==> src/rtl/pipe_pkg.sv <==
// Shared pipeline definitions: datapath widths, the bubble instruction and the
// fetch-stage state encoding, used by the IF, ID and hazard logic.
package pipe_pkg;

  localparam int ADDR_W  = 32;
  localparam int INSTR_W = 32;

  localparam logic [INSTR_W-1:0] NOP_INSTR = 32'h0000_0000;

  typedef enum logic [1:0] {
    IDLE  = 2'd0,
    FETCH = 2'd1,
    HALT  = 2'd2
  } fetch_state_e;

  // Next-PC source selected by the fetch controller.
  typedef enum logic [1:0] {
    PC_HOLD = 2'd0,
    PC_INC  = 2'd1,
    PC_LOAD = 2'd2
  } pc_sel_e;

  function automatic logic addr_in_range(input logic [ADDR_W-1:0] addr,
                                         input logic [ADDR_W-1:0] depth);
    return addr < depth;
  endfunction

endpackage

==> src/rtl/if_pc_reg.sv <==
// Program counter register with its incrementer and the target/hold/pc+1
// next-PC mux.
module if_pc_reg
  import pipe_pkg::*;
#(
  parameter logic [ADDR_W-1:0] RESET_PC = '0
) (
  input  logic              clk,
  input  logic              rst,
  input  pc_sel_e           sel_i,
  input  logic [ADDR_W-1:0] target_i,
  output logic [ADDR_W-1:0] pc_o,
  output logic [ADDR_W-1:0] pc_plus1_o
);

  logic [ADDR_W-1:0] pc_q;
  logic [ADDR_W-1:0] pc_d;

  assign pc_o       = pc_q;
  assign pc_plus1_o = pc_q + ADDR_W'(1);

  always_comb begin
    pc_d = pc_q;
    case (sel_i)
      PC_INC:  pc_d = pc_plus1_o;
      PC_LOAD: pc_d = target_i;
      default: pc_d = pc_q;
    endcase
  end

  always_ff @(posedge clk) begin
    if (rst) begin
      pc_q <= RESET_PC;
    end else begin
      pc_q <= pc_d;
    end
  end

endmodule

==> src/rtl/if_fetch_unit.sv <==
// Instruction-fetch stage: drives the PC into a combinational instruction
// memory and captures the returned word into the IF/ID latch.
module if_fetch_unit
  import pipe_pkg::*;
#(
  parameter logic [ADDR_W-1:0]  RESET_PC  = 32'd0,
  parameter int unsigned        MEM_DEPTH = 128,
  parameter logic [INSTR_W-1:0] NOP_INSTR = pipe_pkg::NOP_INSTR
) (
  input  logic               clk,
  input  logic               rst,
  output logic [ADDR_W-1:0]  imem_addr,
  input  logic [INSTR_W-1:0] imem_data,
  input  logic               stall,
  input  logic               flush,
  input  logic [ADDR_W-1:0]  branch_target,
  output logic [ADDR_W-1:0]  pc,
  output logic [INSTR_W-1:0] ifid_instr,
  output logic [ADDR_W-1:0]  ifid_npc,
  output logic               ifid_valid,
  output logic               halted
);

  localparam logic [ADDR_W-1:0] DEPTH = ADDR_W'(MEM_DEPTH);

  fetch_state_e       state_q, state_d;
  pc_sel_e            pc_sel;
  logic [ADDR_W-1:0]  pc_cur, pc_plus1;
  logic [INSTR_W-1:0] ifid_instr_q, ifid_instr_d;
  logic [ADDR_W-1:0]  ifid_npc_q, ifid_npc_d;
  logic               ifid_valid_q, ifid_valid_d;
  logic               halted_q;
  logic               target_ok;
  logic               last_word;

  if_pc_reg #(
    .RESET_PC (RESET_PC)
  ) u_pc_reg (
    .clk        (clk),
    .rst        (rst),
    .sel_i      (pc_sel),
    .target_i   (branch_target),
    .pc_o       (pc_cur),
    .pc_plus1_o (pc_plus1)
  );

  assign target_ok = addr_in_range(branch_target, DEPTH);
  assign last_word = (pc_plus1 == DEPTH);

  always_ff @(posedge clk) begin
    if (rst) begin
      state_q <= IDLE;
    end else begin
      state_q <= state_d;
    end
  end

  always_comb begin
    state_d = state_q;
    case (state_q)
      IDLE: begin
        if (flush && !target_ok) state_d = HALT;
        else                     state_d = FETCH;
      end
      FETCH: begin
        if (flush)       state_d = target_ok ? FETCH : HALT;
        else if (stall)  state_d = FETCH;
        else if (last_word) state_d = HALT;
      end
      HALT: begin
        if (flush && target_ok) state_d = FETCH;
      end
      default: state_d = IDLE;
    endcase
  end

  always_comb begin
    pc_sel       = PC_HOLD;
    ifid_instr_d = ifid_instr_q;
    ifid_npc_d   = ifid_npc_q;
    ifid_valid_d = ifid_valid_q;
    case (state_q)
      IDLE: begin
        if (flush) pc_sel = PC_LOAD;
      end
      FETCH: begin
        if (flush) begin
          pc_sel       = PC_LOAD;
          ifid_instr_d = NOP_INSTR;
          ifid_valid_d = 1'b0;
        end else if (!stall) begin
          ifid_instr_d = imem_data;
          ifid_npc_d   = pc_plus1;
          ifid_valid_d = 1'b1;
          // Park the PC on the last word so imem_addr never leaves the array.
          pc_sel       = last_word ? PC_HOLD : PC_INC;
        end
      end
      HALT: begin
        if (flush && target_ok) begin
          pc_sel       = PC_LOAD;
          ifid_instr_d = NOP_INSTR;
          ifid_valid_d = 1'b0;
        end else if (!stall) begin
          ifid_instr_d = NOP_INSTR;
          ifid_valid_d = 1'b0;
        end
      end
      default: pc_sel = PC_HOLD;
    endcase
  end

  always_ff @(posedge clk) begin
    if (rst) begin
      ifid_instr_q <= NOP_INSTR;
      ifid_npc_q   <= '0;
      ifid_valid_q <= 1'b0;
      halted_q     <= 1'b0;
    end else begin
      ifid_instr_q <= ifid_instr_d;
      ifid_npc_q   <= ifid_npc_d;
      ifid_valid_q <= ifid_valid_d;
      halted_q     <= (state_d == HALT);
    end
  end

  assign imem_addr  = pc_cur;
  assign pc         = pc_cur;
  assign ifid_instr = ifid_instr_q;
  assign ifid_npc   = ifid_npc_q;
  assign ifid_valid = ifid_valid_q;
  assign halted     = halted_q;

endmodule

==> config.mk <==
export PLATFORM = asap7
export DESIGN_NAME = if_fetch_unit
export DESIGN_NICKNAME = d
export VERILOG_FILES = /design/src/rtl/pipe_pkg.sv /design/src/rtl/if_pc_reg.sv /design/src/rtl/if_fetch_unit.sv
export SDC_FILE = /design/constraint.sdc
export NUM_CORES = 1
export LEC_CHECK = 0
export ABC_AREA = 1
export BUFFER_PORTS_ARGS = -buffer_cell BUFx3_ASAP7_75t_R
export CAP_MARGIN = 10
export CORE_MARGIN = 1.2
export CORE_UTILIZATION = 55
export CORNER = TC
export DETAILED_ROUTE_END_ITERATION = 8
export PLACE_DENSITY = 0.82
export SYNTH_ARGS = -nofsm -noshare
export SYNTH_HDL_FRONTEND = slang
export SYNTH_SLANG_ARGS = --single-unit
==> constraint.sdc <==
# times in ps, capacitances in fF
create_clock -name clk -period 440 [get_ports clk]
set_input_delay 66 -clock clk [delete_from_list [all_inputs] [get_ports clk]]
set_output_delay 66 -clock clk [all_outputs]
set_load 0.5 [all_outputs]
# Yosys cells after proc, flatten, opt, wreduce, memory -nomap -nowiden
# Cells that the tools add are included.
# op_classes
addsub	1
n_lt_le_gt_ge	1
n_eq_ne	8
muxes	24
bitwise_logic	2
reduce_logical	8
# ops
operator	count
$mux W32	4
$pmux W32 S2	2
$add A32 B1 Y32 const B	1
$eq A32 B8 Y1 const B	1
$lt A32 B8 Y1 const B	1
$mux W2	9
$pmux W2 S3	2
$eq A2 B2 Y1 const B	3
$mux W1	6
$ne A3 B3 Y1 const B	2
$reduce_and A3 Y1	2
$eq A2 B1 Y1 const B	2
$reduce_bool A2 Y1	2
$logic_and A1 B1 Y1	2
$logic_not A2 Y1	1
$not A1 Y1	2
$pmux W1 S2	1
$logic_not A1 Y1	1
# word_totals
register_bits	100
inputBits	68
output_inout_bits	130
word_cells	50

# Depth between registers and ports, before layout
# Gate-level depths: netlist (run 1).
# depth
word_depth	8
depth_mapped	14
depth_no_buf	14

# Cells and area by module
# A second synthesis (run 1) with hierarchy kept.
# hier_totals
hier_cells	806
area_unflattened_um2	91.519
# modules_own_cells
mod	instances	cells_per_inst	area_per_inst_um2
if_fetch_unit	1	430	49.630
if_pc_reg	1	376	41.888

# Worst setup path before layout (run 1)
# OpenSTA, ideal clock, no wires.
# synth_path
path_type	reg2reg
from	register u_pc_reg.pc_q[0], in the netlist u_pc_reg.pc_o[0]
to	register u_pc_reg.pc_q[2], in the netlist u_pc_reg.pc_o[2]
setup_ps	21.5
arrival_time_ps	373.1
required_time_ps	418.5
slack_ps	45.4
path_stages_with_launch	14
n_path_buf	1
period_less_slack_ps	394.6
cell_sequence	DFFHQNx1 NOR2x2 NAND2x2 NOR2x2 NAND2x1 NOR2x1 XOR2x2 NAND2x1 NOR2x1 NAND3x1 OAI21x1 BUFx6f NAND3x1 AOI21x1
# synth_via
elab_chain_len	8
word_cells_on_any_way	10
# synth_lines
item	line	source
start, declared	if_pc_reg.sv:16	logic [ADDR_W-1:0] pc_q;
start signal, assigned	if_pc_reg.sv:35	pc_q <= pc_d;
$add A32 B1 Y32 (*)	if_pc_reg.sv:20	assign pc_plus1_o = pc_q + ADDR_W'(1);
$eq A32 B8 Y1	if_fetch_unit.sv:48	assign last_word = (pc_plus1 == DEPTH);
$mux W1	if_fetch_unit.sv:96	pc_sel = last_word ? PC_HOLD : PC_INC;
$mux W1	if_fetch_unit.sv:91	end else if (!stall) begin
$mux W2	if_fetch_unit.sv:87	if (flush) begin
$pmux W2 S3	if_fetch_unit.sv:82	case (state_q)
$eq A2 B2 Y1 or $eq A2 B1 Y1 (tied branches)	if_pc_reg.sv:24	case (sel_i)
$pmux W32 S2 or $reduce_bool A2 Y1 (tied branches)	n/a	
# Mark *: on every way between the ends. The rest lies on a longest branch, timed or not.
# A chain may end at the register's enable or synchronous reset.

# Final worst setup path (run 1)
# layout_path
from	register u_pc_reg.pc_q[1], in the netlist u_pc_reg.pc_o[1]
to	register u_pc_reg.pc_q[19], in the netlist u_pc_reg.pc_o[19]
# Same word-level chain as after synthesis.

==> results of run 1 <==
-- area by class of cell --
type | count | area, µm² | area share [%]
timing repair buffer | 219 | 19.4 | 16.9
tap | 96 | 2.80 | 2.43
clock inverter | 6 | 0.948 | 0.822
multi-input combinational | 514 | 55.6 | 48.2
inverter | 142 | 6.25 | 5.43
sequential | 99 | 28.9 | 25.0
clock buffer | 10 | 1.36 | 1.18
-- per-layer routing --
layer  global-route usage, %  vias to the layer above
M6                         0                        0
M5                      3.44                        0
M7                         0                        -
M2                      26.6                     3788
M1                         -                     2870
M4                      2.81                      103
M3                      20.0                      466
-- flip-flops by register name, indices dropped and copies added (netlist names) --
register	flops
ifid_npc	32
ifid_valid	1
state_q	2
u_pc_reg.pc_o	32
ifid_instr	32
-- power by group through the flow --
stage,sequential [mW],clock [mW],combinational (mW)
after global routing,0.287,0.187,0.143
after floorplan,0.297,0,0.0957
after global placement,0.299,0,0.135
final,0.287,0.178,0.137
after detailed placement,0.299,0,0.136
after CTS,0.287,0.180,0.136
-- what timing repair did --
| action | 4_1_cts | 5_1_grt |
|---|---|---|
| endpoints found under the setup margin | 0 | 30 |
| gates resized for setup | 0 | 7 |
| setup buffers | 0 | 10 |
-- cells in the final DEF (no fill, tap or decap) --
master / n
INVx1_ASAP7_75t_R: 139
AND3x1_ASAP7_75t_R: 2
INVx8_ASAP7_75t_R: 2
AOI22x1_ASAP7_75t_R: 10
CKINVDCx5p33_ASAP7_75t_R: 1
AND5x1_ASAP7_75t_R: 1
INVx2_ASAP7_75t_R: 3
AND2x2_ASAP7_75t_R: 32
NAND3x2_ASAP7_75t_R: 1
BUFx3_ASAP7_75t_R: 215
AOI21x1_ASAP7_75t_R: 96
DFFHQNx1_ASAP7_75t_R: 99
BUFx10_ASAP7_75t_R: 1
BUFx24_ASAP7_75t_R: 1
INVx5_ASAP7_75t_R: 1
OR2x2_ASAP7_75t_R: 7
NOR2x1_ASAP7_75t_R: 88
AO22x1_ASAP7_75t_R: 1
NAND2x1_ASAP7_75t_R: 98
BUFx4_ASAP7_75t_R: 9
NAND2x2_ASAP7_75t_R: 6
NOR2x2_ASAP7_75t_R: 5
AO31x2_ASAP7_75t_R: 2
INVx6_ASAP7_75t_R: 2
OR4x1_ASAP7_75t_R: 3
AO21x1_ASAP7_75t_R: 19
BUFx6f_ASAP7_75t_R: 3
OA21x2_ASAP7_75t_R: 31
NOR3x1_ASAP7_75t_R: 5
OR3x1_ASAP7_75t_R: 2
OAI21x1_ASAP7_75t_R: 57
NAND3x1_ASAP7_75t_R: 37
XNOR2x2_ASAP7_75t_R: 1
XOR2x2_ASAP7_75t_R: 10
-- path summary, 6_finish.rpt --
path	slack (ps)	endpoint	depth (start not counted)
worst min-delay path	10	u_pc_reg.pc_o[5]	3
worst max-delay path	14	u_pc_reg.pc_o[19]	13
worst max register to register	14	u_pc_reg.pc_o[19]	13
worst min register to register	62	ifid_instr[11]	3
-- cells by family (layout without fill, tap and decap cells) --
logic type / after synthesis / in the layout / synth area share, %
buf+inv: 214 / 377 / 12.2
simple gates: 287 / 287 / 30.0
compound gates: 216 / 216 / 25.8
flops: 99 / 99 / 30.1
xor+xnor: 11 / 11 / 1.84
-- worst max-delay path, cell delays in order (launching register included) --
cell and delay (ps):
DFFHQNx1_ASAP7_75t_R 72, NOR2x2_ASAP7_75t_R 31, NAND2x2_ASAP7_75t_R 31, NOR2x2_ASAP7_75t_R 28, NAND2x2_ASAP7_75t_R 26, NOR2x1_ASAP7_75t_R 18, XOR2x2_ASAP7_75t_R 42, NAND2x1_ASAP7_75t_R 12
NOR2x1_ASAP7_75t_R 15, NAND3x1_ASAP7_75t_R 17, OAI21x1_ASAP7_75t_R 32, BUFx10_ASAP7_75t_R 41, NAND3x1_ASAP7_75t_R 16, AOI21x1_ASAP7_75t_R 14
-- through the flow --
step / setup slack (ps) / hold slack, ps
6_report: 13.9 / 10.4
5_1_grt: 1.17 / 7.04
4_1_cts: 6.09 / 10.5
3_5_place_dp: 17.7 / 63.2
3_3_place_gp: 23.1 / 62.7
2_1_floorplan: 45.4 / 62.1
==> insert_results.sql, run 1 <==
INSERT INTO impl_metrics (metric_group, metric, value, unit) VALUES
('run_status', 'run_status', 'finished, final reports clean', ''),
('sta', 'timing_max_transition_violations_final', '0', ''),
('power_and_ir_drop', 'p_per_area', '5220', 'nW/µm²'),
('hold_path', 'worst_hold_path_type', 'in -> reg', ''),
('power_and_ir_drop', 'power', '602', 'µW'),
('clock_tree', 'cts_inserted_buffers', '9', ''),
('detailed_routing', 'ant_nets', '0', ''),
('clock_tree', 'clk_pin_slew', '34', 'ps'),
('power_and_ir_drop', 'clockPowerShare', '29.6', '%'),
('clock_tree', 'clkLatencyLatePin', '70', 'ps'),
('die', 'rows', '48', ''),
('die', 'initial_utilization', '56.3', '%'),
('hold_path', 'worstHoldStart', 'branch_target[5]', ''),
('synthesis', 'synth_commonest_cells', 'INVx1_ASAP7_75t_R (141), NAND2x1_ASAP7_75t_R (101), DFFHQNx1_ASAP7_75t_R (99)', ''),
('sta', 'max_slew.worst_pin.slew', '212', 'ps'),
('critical_path', 'start_kind', 'flip-flop', ''),
('synthesis', 'yosys_most_used_dff', 'DFFHQNx1_ASAP7_75t_R', ''),
('finish', 'drive_gt1_share', '33.6', '%'),
('place', 'detailedPlacementHpwl', '1730', 'µm'),
('flow_run', 'timing.max_cap.violations', '0', ''),
('detailed_routing', 'detail_route.wirelength.m2', '899', 'µm'),
('sta', 'timing_hold_violations_final', '0', ''),
('synthesis', 'ys.warnings.count', '1', ''),
('synthesis', 'synth.top_cell.area_share', '30.1', '%'),
('finish', 'finish.net_count', '1053', ''),
('clock_tree', 'clock_tree.htree_level_count', '3', ''),
('finish', 'post_synthesis_to_final_layout_area_growth', '20.3', '%'),
('critical_path', 'cp_data_required_time', '492', 'ps'),
('clock_tree', 'cts.sink_count', '99', ''),
('sta', 'finClkSkew', '6.47', 'ps'),
('detailed_routing', 'maxUsedRoutingLayer', 'M5', ''),
('detailed_routing', 'm4WireLength', '218', 'µm'),
('grt', 'grt_util_all_layers', '10.8', '%'),
('power_and_ir_drop', 'power.internal', '406', 'µW'),
('synthesis', 'synth_async_sr_flop_share', '0', '%'),
('finish', 'final_area', '115', 'µm²'),
('sta', 'setup_viol', '0', ''),
('finish', 'instances_no_fill', '1086', ''),
('critical_path', 'critPathCaptureType', 'flip-flop', ''),
('sta', 'timing.fmax', '2350', 'MHz'),
('detailed_routing', 'route.vias.total', '7227', ''),
('power_and_ir_drop', 'ir_worst_vdd', '0.00222', 'V'),
('critical_path', 'critical_path_class', 'reg -> reg', ''),
('synthesis', 'syn-mean-instance-area', '0.116', 'µm²'),
('place', 'quantity_of_i_o_buffers_inserted_on_ports', '197', ''),
('grt', 'first_global_vias', '6655', ''),
('synthesis', 'netlist.top_cell.by_area', 'DFFHQNx1_ASAP7_75t_R', ''),
('detailed_routing', 'drc_errors', '0', ''),
('synthesis', 'synth_area_leaders', 'DFFHQNx1_ASAP7_75t_R (30%), AOI21x1_ASAP7_75t_R (12%), NAND2x1_ASAP7_75t_R (9.2%)', ''),
('place', 'detailed_place.area', '112', 'µm²'),
('grt', 'global_route_wire_length_before_repair', '3390', 'µm'),
('clock_tree', 'cts_tree', 'done', ''),
('synthesis', 'synth.yosys.seq_area_share', '30.1', '%'),
('synthesis', 'distinct_cells_synth', '26', ''),
('sta', 'period_needed', '426', 'ps'),
('die', 'core', '170', 'µm²'),
('power_and_ir_drop', 'sequential_power_share', '47.6', '%'),
('power_and_ir_drop', 'power.combinational.fraction', '22.7', '%'),
('finish', 'layout.filler_cells', '897', ''),
('place', 'post-place-cells', '1060', ''),
('critical_path', 'worst_setup_path_startpoint', 'u_pc_reg.pc_o[1]', ''),
('critical_path', 'crit_arrival', '478', 'ps'),
('critical_path', 'cp_max_fo', '20', ''),
('power_and_ir_drop', 'sw_frac_of_total', '32.5', '%'),
('die', 'chipHeight', '15.6', 'µm'),
('synthesis', 'post_synthesis_instance_total', '827', ''),
('sta', 'layout_worst_path_cycle_share', '96.8', '%'),
('power_and_ir_drop', 'power.leakage', '113', 'nW'),
('finish', 'layout.core_utilization', '67.8', '%'),
('synthesis', 'synthMostInstantiatedCell', 'INVx1_ASAP7_75t_R', ''),
('detailed_routing', 'detail_route.first_pass.iterations', '3', '');
(Power assumes the default switching activity.)
==> run 2: changes to the inputs <==
--- a/config.mk
+++ b/config.mk
@@ -13,6 +13,8 @@
 export CORNER = TC
 export DETAILED_ROUTE_END_ITERATION = 8
 export PLACE_DENSITY = 0.82
+export RECOVER_POWER = 25
+export REMOVE_ABC_BUFFERS = 1
 export SYNTH_ARGS = -nofsm -noshare
 export SYNTH_HDL_FRONTEND = slang
 export SYNTH_SLANG_ARGS = --single-unit
==> constraint.sdc (replaced) <==
# times in ps, capacitances in fF
create_clock -name clk -period 540 [get_ports clk]
set_input_delay 81 -clock clk [delete_from_list [all_inputs] [get_ports clk]]
set_output_delay 81 -clock clk [all_outputs]
set_load 0.5 [all_outputs]
==> insert_results.sql, run 2 (synthesis results as in run 1) <==
INSERT INTO impl_metrics (metric_group, metric, value, unit) VALUES
('run_status', 'run_status', 'finished, final reports clean', ''),
('sta', 'slew-limit-headroom', '35.6', '%'),
('detailed_routing', 'via_per_inst', '6.74', ''),
('sta', 'layout_worst_path_cycle_share', '85.4', '%'),
('clock_tree', 'cts_tree', 'done', ''),
('die', 'core', '170', 'µm²'),
('hold_path', 'worst_hold_path_type', 'in -> reg', ''),
('clock_tree', 'post_cts.repair.setup_buffers', '0', ''),
('clock_tree', 'cells_resized_by_post_cts_repair', '0', ''),
('finish', 'mostFrequentLayoutCells', 'BUFx3_ASAP7_75t_R (146), INVx1_ASAP7_75t_R (139), NAND2x1_ASAP7_75t_R (101)', ''),
('die', 'chipHeight', '15.6', 'µm'),
('critical_path', 'worst-r2r-setup-slack', '79', 'ps'),
('grt', 'first_global_vias', '6680', ''),
('critical_path', 'worst_setup_path_startpoint', 'u_pc_reg.pc_o[3]', ''),
('detailed_routing', 'detailedRoute.firstIterationViolations', '77', ''),
('critical_path', 'ff2ff_path_depth', '14', ''),
('critical_path', 'r2r-end', 'u_pc_reg.pc_o[0]', ''),
('die', 'floorplan.io_pins', '198', ''),
('sta', 'setup_viol', '0', ''),
('critical_path', 'start_kind', 'flip-flop', ''),
('detailed_routing', 'm3_wirelength', '975', 'µm'),
('grt', 'grt_util_all_layers', '10.7', '%'),
('clock_tree', 'clk_pin_slew', '32', 'ps'),
('clock_tree', 'cts-hold-fix-buffers', '0', ''),
('die', 'rows', '48', ''),
('power_and_ir_drop', 'p_per_area', '4410', 'nW/µm²'),
('finish', 'finish.net_count', '1039', ''),
('die', 'fp.dieW', '15.6', 'µm'),
('critical_path', 'crit-reg2reg-launch', 'u_pc_reg.pc_o[3]', ''),
('flow_run', 'timing.max_cap.violations', '0', ''),
('place', 'quantity_of_i_o_buffers_inserted_on_ports', '197', ''),
('place', 'detailedPlacementHpwl', '1700', 'µm'),
('grt', 'global_route_wire_length_before_repair', '3380', 'µm'),
('detailed_routing', 'detail_route.wirelength.m2', '833', 'µm'),
('detailed_routing', 'wl_per_cell', '2.00', 'µm'),
('sta', 'timing_hold_violations_final', '0', ''),
('critical_path', 'cp_max_fo', '22', ''),
('sta', 'period_needed', '461', 'ps'),
('die', 'die_area', '243', 'µm²'),
('critical_path', 'crit_arrival', '515', 'ps'),
('sta', 'finClkSkew', '5.63', 'ps'),
('sta', 'timing.hold.ws', '30.0', 'ps'),
('power_and_ir_drop', 'power.leakage', '106', 'nW'),
('sta', 'setup-tns-final', '0', 'ps'),
('detailed_routing', 'm4WireLength', '232', 'µm'),
('clock_tree', 'clkLatencyLatePin', '68', 'ps'),
('place', 'routabilityCongestion', '0.583', ''),
('critical_path', 'cp_data_required_time', '594', 'ps'),
('detailed_routing', 'drc_errors', '0', ''),
('detailed_routing', 'route.vias.total', '7226', ''),
('sta', 'max_slew.worst_pin.slew', '206', 'ps'),
('critical_path', 'critical_path_class', 'reg -> reg', ''),
('clock_tree', 'clock_tree.htree_level_count', '3', ''),
('critical_path', 'critPathCaptureType', 'flip-flop', ''),
('detailed_routing', 'detail_route.first_pass.iterations', '4', ''),
('die', 'initial_utilization', '56.3', '%'),
('grt', 'sum_of_overflow_across_all_layers_after_global_routing', '0', ''),
('clock_tree', 'cts.sink_count', '99', ''),
('finish', 'drive_gt1_share', '32.2', '%'),
('clock_tree', 'cts_inserted_buffers', '9', ''),
('finish', 'post_synthesis_to_final_layout_area_growth', '17.6', '%'),
('clock_tree', 'ctsLongestPathBuffers', '2', ''),
('sta', 'timing_max_transition_violations_final', '0', ''),
('sta', 'grt_setup_unrepaired', 'no', ''),
('grt', 'grt_start_max_net_pins', '70', ''),
('finish', 'leading_cell_type_in_the_layout_fill_and_taps_excluded', 'BUFx3_ASAP7_75t_R', ''),
('power_and_ir_drop', 'ir_worst_vdd', '0.00193', 'V'),
('clock_tree', 'clock_tree.root_cell', 'BUFx4_ASAP7_75t_R', ''),
('critical_path', 'capturing_element_of_the_worst_setup_path', 'u_pc_reg.pc_o[0]', ''),
('sta', 'timing.fmax', '2170', 'MHz'),
('finish', 'diodes', '0', ''),
('detailed_routing', 'ant_nets', '0', ''),
('detailed_routing', 'routed_wl', '2140', 'µm');
## run 2: layout make-up
type	instances	area, µm²
clock buffer	14	2.08
tap	96	2.80
timing repair buffer	205	17.2
multi-input combinational	514	55.2
clock inverter	2	0.219
fill	1009	57.4
inverter	142	6.25
sequential	99	28.9
## run 2: routing by layer
layer | global-route usage [%] | share of wire (%)
M2 | 25.2 | 39
M3 | 20.1 | 46
M7 | 0 | 0
M5 | 3.67 | 4.6
M4 | 3.26 | 11
M6 | 0 | 0
## run 2: worst max-delay path: stages, from the launching register on
cell	delay, ps
DFFHQNx1_ASAP7_75t_R	73
NOR2x1_ASAP7_75t_R	35
NAND2x2_ASAP7_75t_R	30
NOR2x2_ASAP7_75t_R	36
NAND2x1_ASAP7_75t_R	27
INVx1_ASAP7_75t_R	18
NAND2x1_ASAP7_75t_R	17
NAND2x1_ASAP7_75t_R	15
NAND2x1_ASAP7_75t_R	17
NOR2x1_ASAP7_75t_R	19
NAND3x1_ASAP7_75t_R	27
OAI21x1_ASAP7_75t_R	16
BUFx3_ASAP7_75t_R	59
AO21x1_ASAP7_75t_R	40
NOR2x1_ASAP7_75t_R	10
## run 2: how the worst min path moves through the flow
stage / startpoint / end / slack (ps) / depth (start not counted)
2_1_floorplan: ifid_instr[0] / ifid_instr[0] / 61 / 3
3_3_place_gp: ifid_instr[25] / ifid_instr[25] / 63 / 3
3_5_place_dp: ifid_instr[7] / ifid_instr[7] / 63 / 3
4_1_cts: branch_target[5] / u_pc_reg.pc_o[5] / 28 / 3
5_1_grt: branch_target[5] / u_pc_reg.pc_o[5] / 26 / 3
6_report: branch_target[5] / u_pc_reg.pc_o[5] / 30 / 3
## run 2: power breakdown
group	switching [mW]	leakage (nW)	internal, mW	total, mW
combinational	0.0622	81.4	0.0458	0.108
sequential	0.00817	21.9	0.226	0.234
clock	0.0769	3.13	0.0776	0.154
## run 2: stage by stage
step	cells	setup slack (ps)	area [µm²]	total power, mW	utilization (%)
floorplan	755	-153	90.3	0.308	-
global placement	1056	93.5	111	0.352	65.4
detailed placement	1056	85.2	111	0.353	65.4
CTS	1072	87.7	113	0.500	66.7
global route	1072	65.5	113	0.510	66.2
finish	1072	78.7	113	0.497	66.2
==> run 3: changes to the inputs <==
--- a/config.mk
+++ b/config.mk
@@ -8,11 +8,10 @@
 export ABC_AREA = 1
 export BUFFER_PORTS_ARGS = -buffer_cell BUFx3_ASAP7_75t_R
 export CAP_MARGIN = 10
-export CORE_MARGIN = 1.2
-export CORE_UTILIZATION = 55
+export CORE_UTILIZATION = 40
 export CORNER = TC
 export DETAILED_ROUTE_END_ITERATION = 8
-export PLACE_DENSITY = 0.82
+export PLACE_DENSITY = 0.63
 export RECOVER_POWER = 25
 export REMOVE_ABC_BUFFERS = 1
 export SYNTH_ARGS = -nofsm -noshare
==> constraint.sdc (replaced) <==
# times in ps, capacitances in fF
create_clock -name clk -period 540 [get_ports clk]
set_input_delay 108 -clock clk [delete_from_list [all_inputs] [get_ports clk]]
set_output_delay 108 -clock clk [all_outputs]
set_load 0.5 [all_outputs]
==> insert_results.sql, run 3 (synthesis results as in run 1) <==
INSERT INTO impl_metrics (metric_group, metric, value, unit) VALUES
('run_status', 'run_status', 'finished, final reports clean', ''),
('critical_path', 'most_frequent_cell_on_critical_path', 'NOR2x1_ASAP7_75t_R', ''),
('sta', 'finClkSkew', '4.84', 'ps'),
('power_and_ir_drop', 'ir_worst_vdd', '0.00153', 'V'),
('detailed_routing', 'detail_route.first_pass.iterations', '2', ''),
('grt', 'first_global_vias', '6583', ''),
('die', 'rows', '57', ''),
('hold_path', 'worst_hold_path_type', 'in -> reg', ''),
('clock_tree', 'cells_resized_by_post_cts_repair', '0', ''),
('detailed_routing', 'detail_route.wirelength.m2', '942', 'µm'),
('detailed_routing', 'via_per_inst', '6.43', ''),
('die', 'chipHeight', '17.5', 'µm'),
('critical_path', 'crit-reg2reg-launch', 'u_pc_reg.pc_o[0]', ''),
('sta', 'period_needed', '463', 'ps'),
('clock_tree', 'cts_tree', 'done', ''),
('critical_path', 'crit_buf_inv', '2', ''),
('clock_tree', 'clock_tree.htree_level_count', '3', ''),
('critical_path', 'cp_max_fo', '23', ''),
('detailed_routing', 'maxUsedRoutingLayer', 'M5', ''),
('critical_path', 'slowest_stage', 'DFFHQNx1_ASAP7_75t_R', ''),
('die', 'die_area', '305', 'µm²'),
('finish', 'diodes', '0', ''),
('clock_tree', 'cts-hold-fix-buffers', '0', ''),
('clock_tree', 'clkLatencyLatePin', '68', 'ps'),
('clock_tree', 'cts_inserted_buffers', '9', ''),
('power_and_ir_drop', 'power.leakage', '105', 'nW'),
('sta', 'slew-limit-headroom', '23.2', '%'),
('finish', 'post_synthesis_to_final_layout_area_growth', '17.6', '%'),
('sta', 'setup_viol', '0', ''),
('finish', 'layout.filler_cells', '1376', ''),
('detailed_routing', 'drc_errors', '0', ''),
('sta', 'max_slew.worst_pin.slew', '246', 'ps'),
('critical_path', 'worst_setup_path_startpoint', 'u_pc_reg.pc_o[0]', ''),
('sta', 'timing_hold_violations_final', '0', ''),
('detailed_routing', 'm3_wirelength', '1020', 'µm'),
('critical_path', 'cp_data_required_time', '602', 'ps'),
('critical_path', 'cp_cell_sequence', 'NOR2x2 -> NAND2x2 -> NOR2x2 -> NAND2x1 -> INVx1 -> NOR2x1 -> NOR2x1 -> NAND2x1 -> NOR2x1 -> NAND3x1 -> OAI21x1 -> BUFx3 -> NAND3x1 -> AOI21x1', ''),
('finish', 'drive_gt1_share', '32.0', '%'),
('clock_tree', 'cts.sink_count', '99', ''),
('grt', 'grt_start_max_net_pins', '70', ''),
('critical_path', 'start_kind', 'flip-flop', ''),
('sta', 'grt_setup_unrepaired', 'no', ''),
('place', 'quantity_of_i_o_buffers_inserted_on_ports', '197', ''),
('finish', 'finish.net_count', '1037', ''),
('finish', 'mostFrequentLayoutCells', 'BUFx3_ASAP7_75t_R (144), INVx1_ASAP7_75t_R (139), NAND2x1_ASAP7_75t_R (101)', ''),
('detailed_routing', 'm4WireLength', '203', 'µm'),
('place', 'detailedPlacementHpwl', '1740', 'µm'),
('detailed_routing', 'routed_wl', '2250', 'µm'),
('place', 'place_worst_setup_slack', '96.8', 'ps'),
('sta', 'layout_worst_path_cycle_share', '85.8', '%'),
('die', 'fp.dieW', '17.5', 'µm'),
('sta', 'timing_max_transition_violations_final', '0', ''),
('sta', 'post-route-worst-setup-slack', '76.8', 'ps'),
('die', 'core', '238', 'µm²'),
('flow_run', 'timing.max_cap.violations', '0', ''),
('critical_path', 'critical_path_class', 'reg -> reg', ''),
('grt', 'global_route_wire_length_before_repair', '3440', 'µm'),
('finish', 'leading_cell_type_in_the_layout_fill_and_taps_excluded', 'BUFx3_ASAP7_75t_R', ''),
('die', 'initial_utilization', '40.3', '%'),
('detailed_routing', 'route.vias.total', '7001', ''),
('power_and_ir_drop', 'p_per_area', '4160', 'nW/µm²'),
('clock_tree', 'post_cts.repair.setup_buffers', '0', ''),
('place', 'routabilityCongestion', '0.581', ''),
('clock_tree', 'clock_tree.root_cell', 'BUFx4_ASAP7_75t_R', ''),
('detailed_routing', 'detailedRoute.firstIterationViolations', '57', ''),
('die', 'floorplan.io_pins', '198', ''),
('sta', 'timing.hold.ws', '56.0', 'ps'),
('hold_path', 'worstHoldStart', 'branch_target[5]', ''),
('sta', 'timing.fmax', '2160', 'MHz'),
('detailed_routing', 'ant_nets', '0', ''),
('critical_path', 'crit_arrival', '525', 'ps'),
('grt', 'grt_util_all_layers', '8.90', '%'),
('clock_tree', 'clk_pin_slew', '30', 'ps'),
('detailed_routing', 'wl_per_cell', '2.07', 'µm'),
('critical_path', 'critPathCaptureType', 'flip-flop', ''),
('clock_tree', 'ctsLongestPathBuffers', '2', ''),
('finish', 'final_area', '113', 'µm²'),
('critical_path', 'slowest_delay', '73', 'ps'),
('place', 'detailed_place.area', '112', 'µm²'),
('critical_path', 'cp_top_family', 'simple AND/OR/NAND/NOR gates', ''),
('grt', 'sum_of_overflow_across_all_layers_after_global_routing', '0', '');
==> run 3: metal layers <==
metal | vias up | global-route usage (%)
M7 | - | 0
M6 | 0 | 0
M5 | 0 | 2.40
M4 | 96 | 3.46
M3 | 358 | 16.8
M2 | 3708 | 21.0
M1 | 2839 | -
==> run 3: path summary, 6_finish.rpt <==
kind              slack [ps]           endpoint  cells after the start
setup / recovery          77  u_pc_reg.pc_o[18]                     14
hold / removal            56   u_pc_reg.pc_o[5]                      3
setup reg to reg          77  u_pc_reg.pc_o[18]                     14
hold reg to reg           62     ifid_instr[21]                      3
==> run 3: power by group <==
group	total, mW	leakage (nW)	switching [mW]	internal (mW)
combinational	0.108	81.2	0.0625	0.0457
sequential	0.234	21.9	0.00813	0.226
clock	0.126	2.04	0.0784	0.0474
==> run 3: final cells by class <==
class / instances / area, µm² / area share (%)
well taps: 114 / 3.32 / 2.95
clock buffers: 12 / 1.31 / 1.17
repair buffers: 203 / 17.0 / 15.1
clock inverters: 4 / 0.583 / 0.518
flip-flops and latches: 99 / 28.9 / 25.6
multi-input cells: 514 / 55.2 / 49.0
inverters: 142 / 6.25 / 5.55
==> run 3: worst min-delay path, delay by kind of cell <==
kind | cells | cell delay [ps]
AO/OA/AOI/OAI | 2 | 19
buffers and inverters | 1 | 14
==> run 3: stage by stage <==
step / std cells / power [mW] / setup TNS [ps] / util, %
global route: 1088 / 0.484 / 0 / 47.4
CTS: 1088 / 0.474 / 0 / 47.7
finish: 1088 / 0.468 / 0 / 47.4
global placement: 1072 / 0.354 / 0 / 46.9
floorplan: 755 / 0.308 / -5352 / -
detailed placement: 1072 / 0.354 / 0 / 46.9
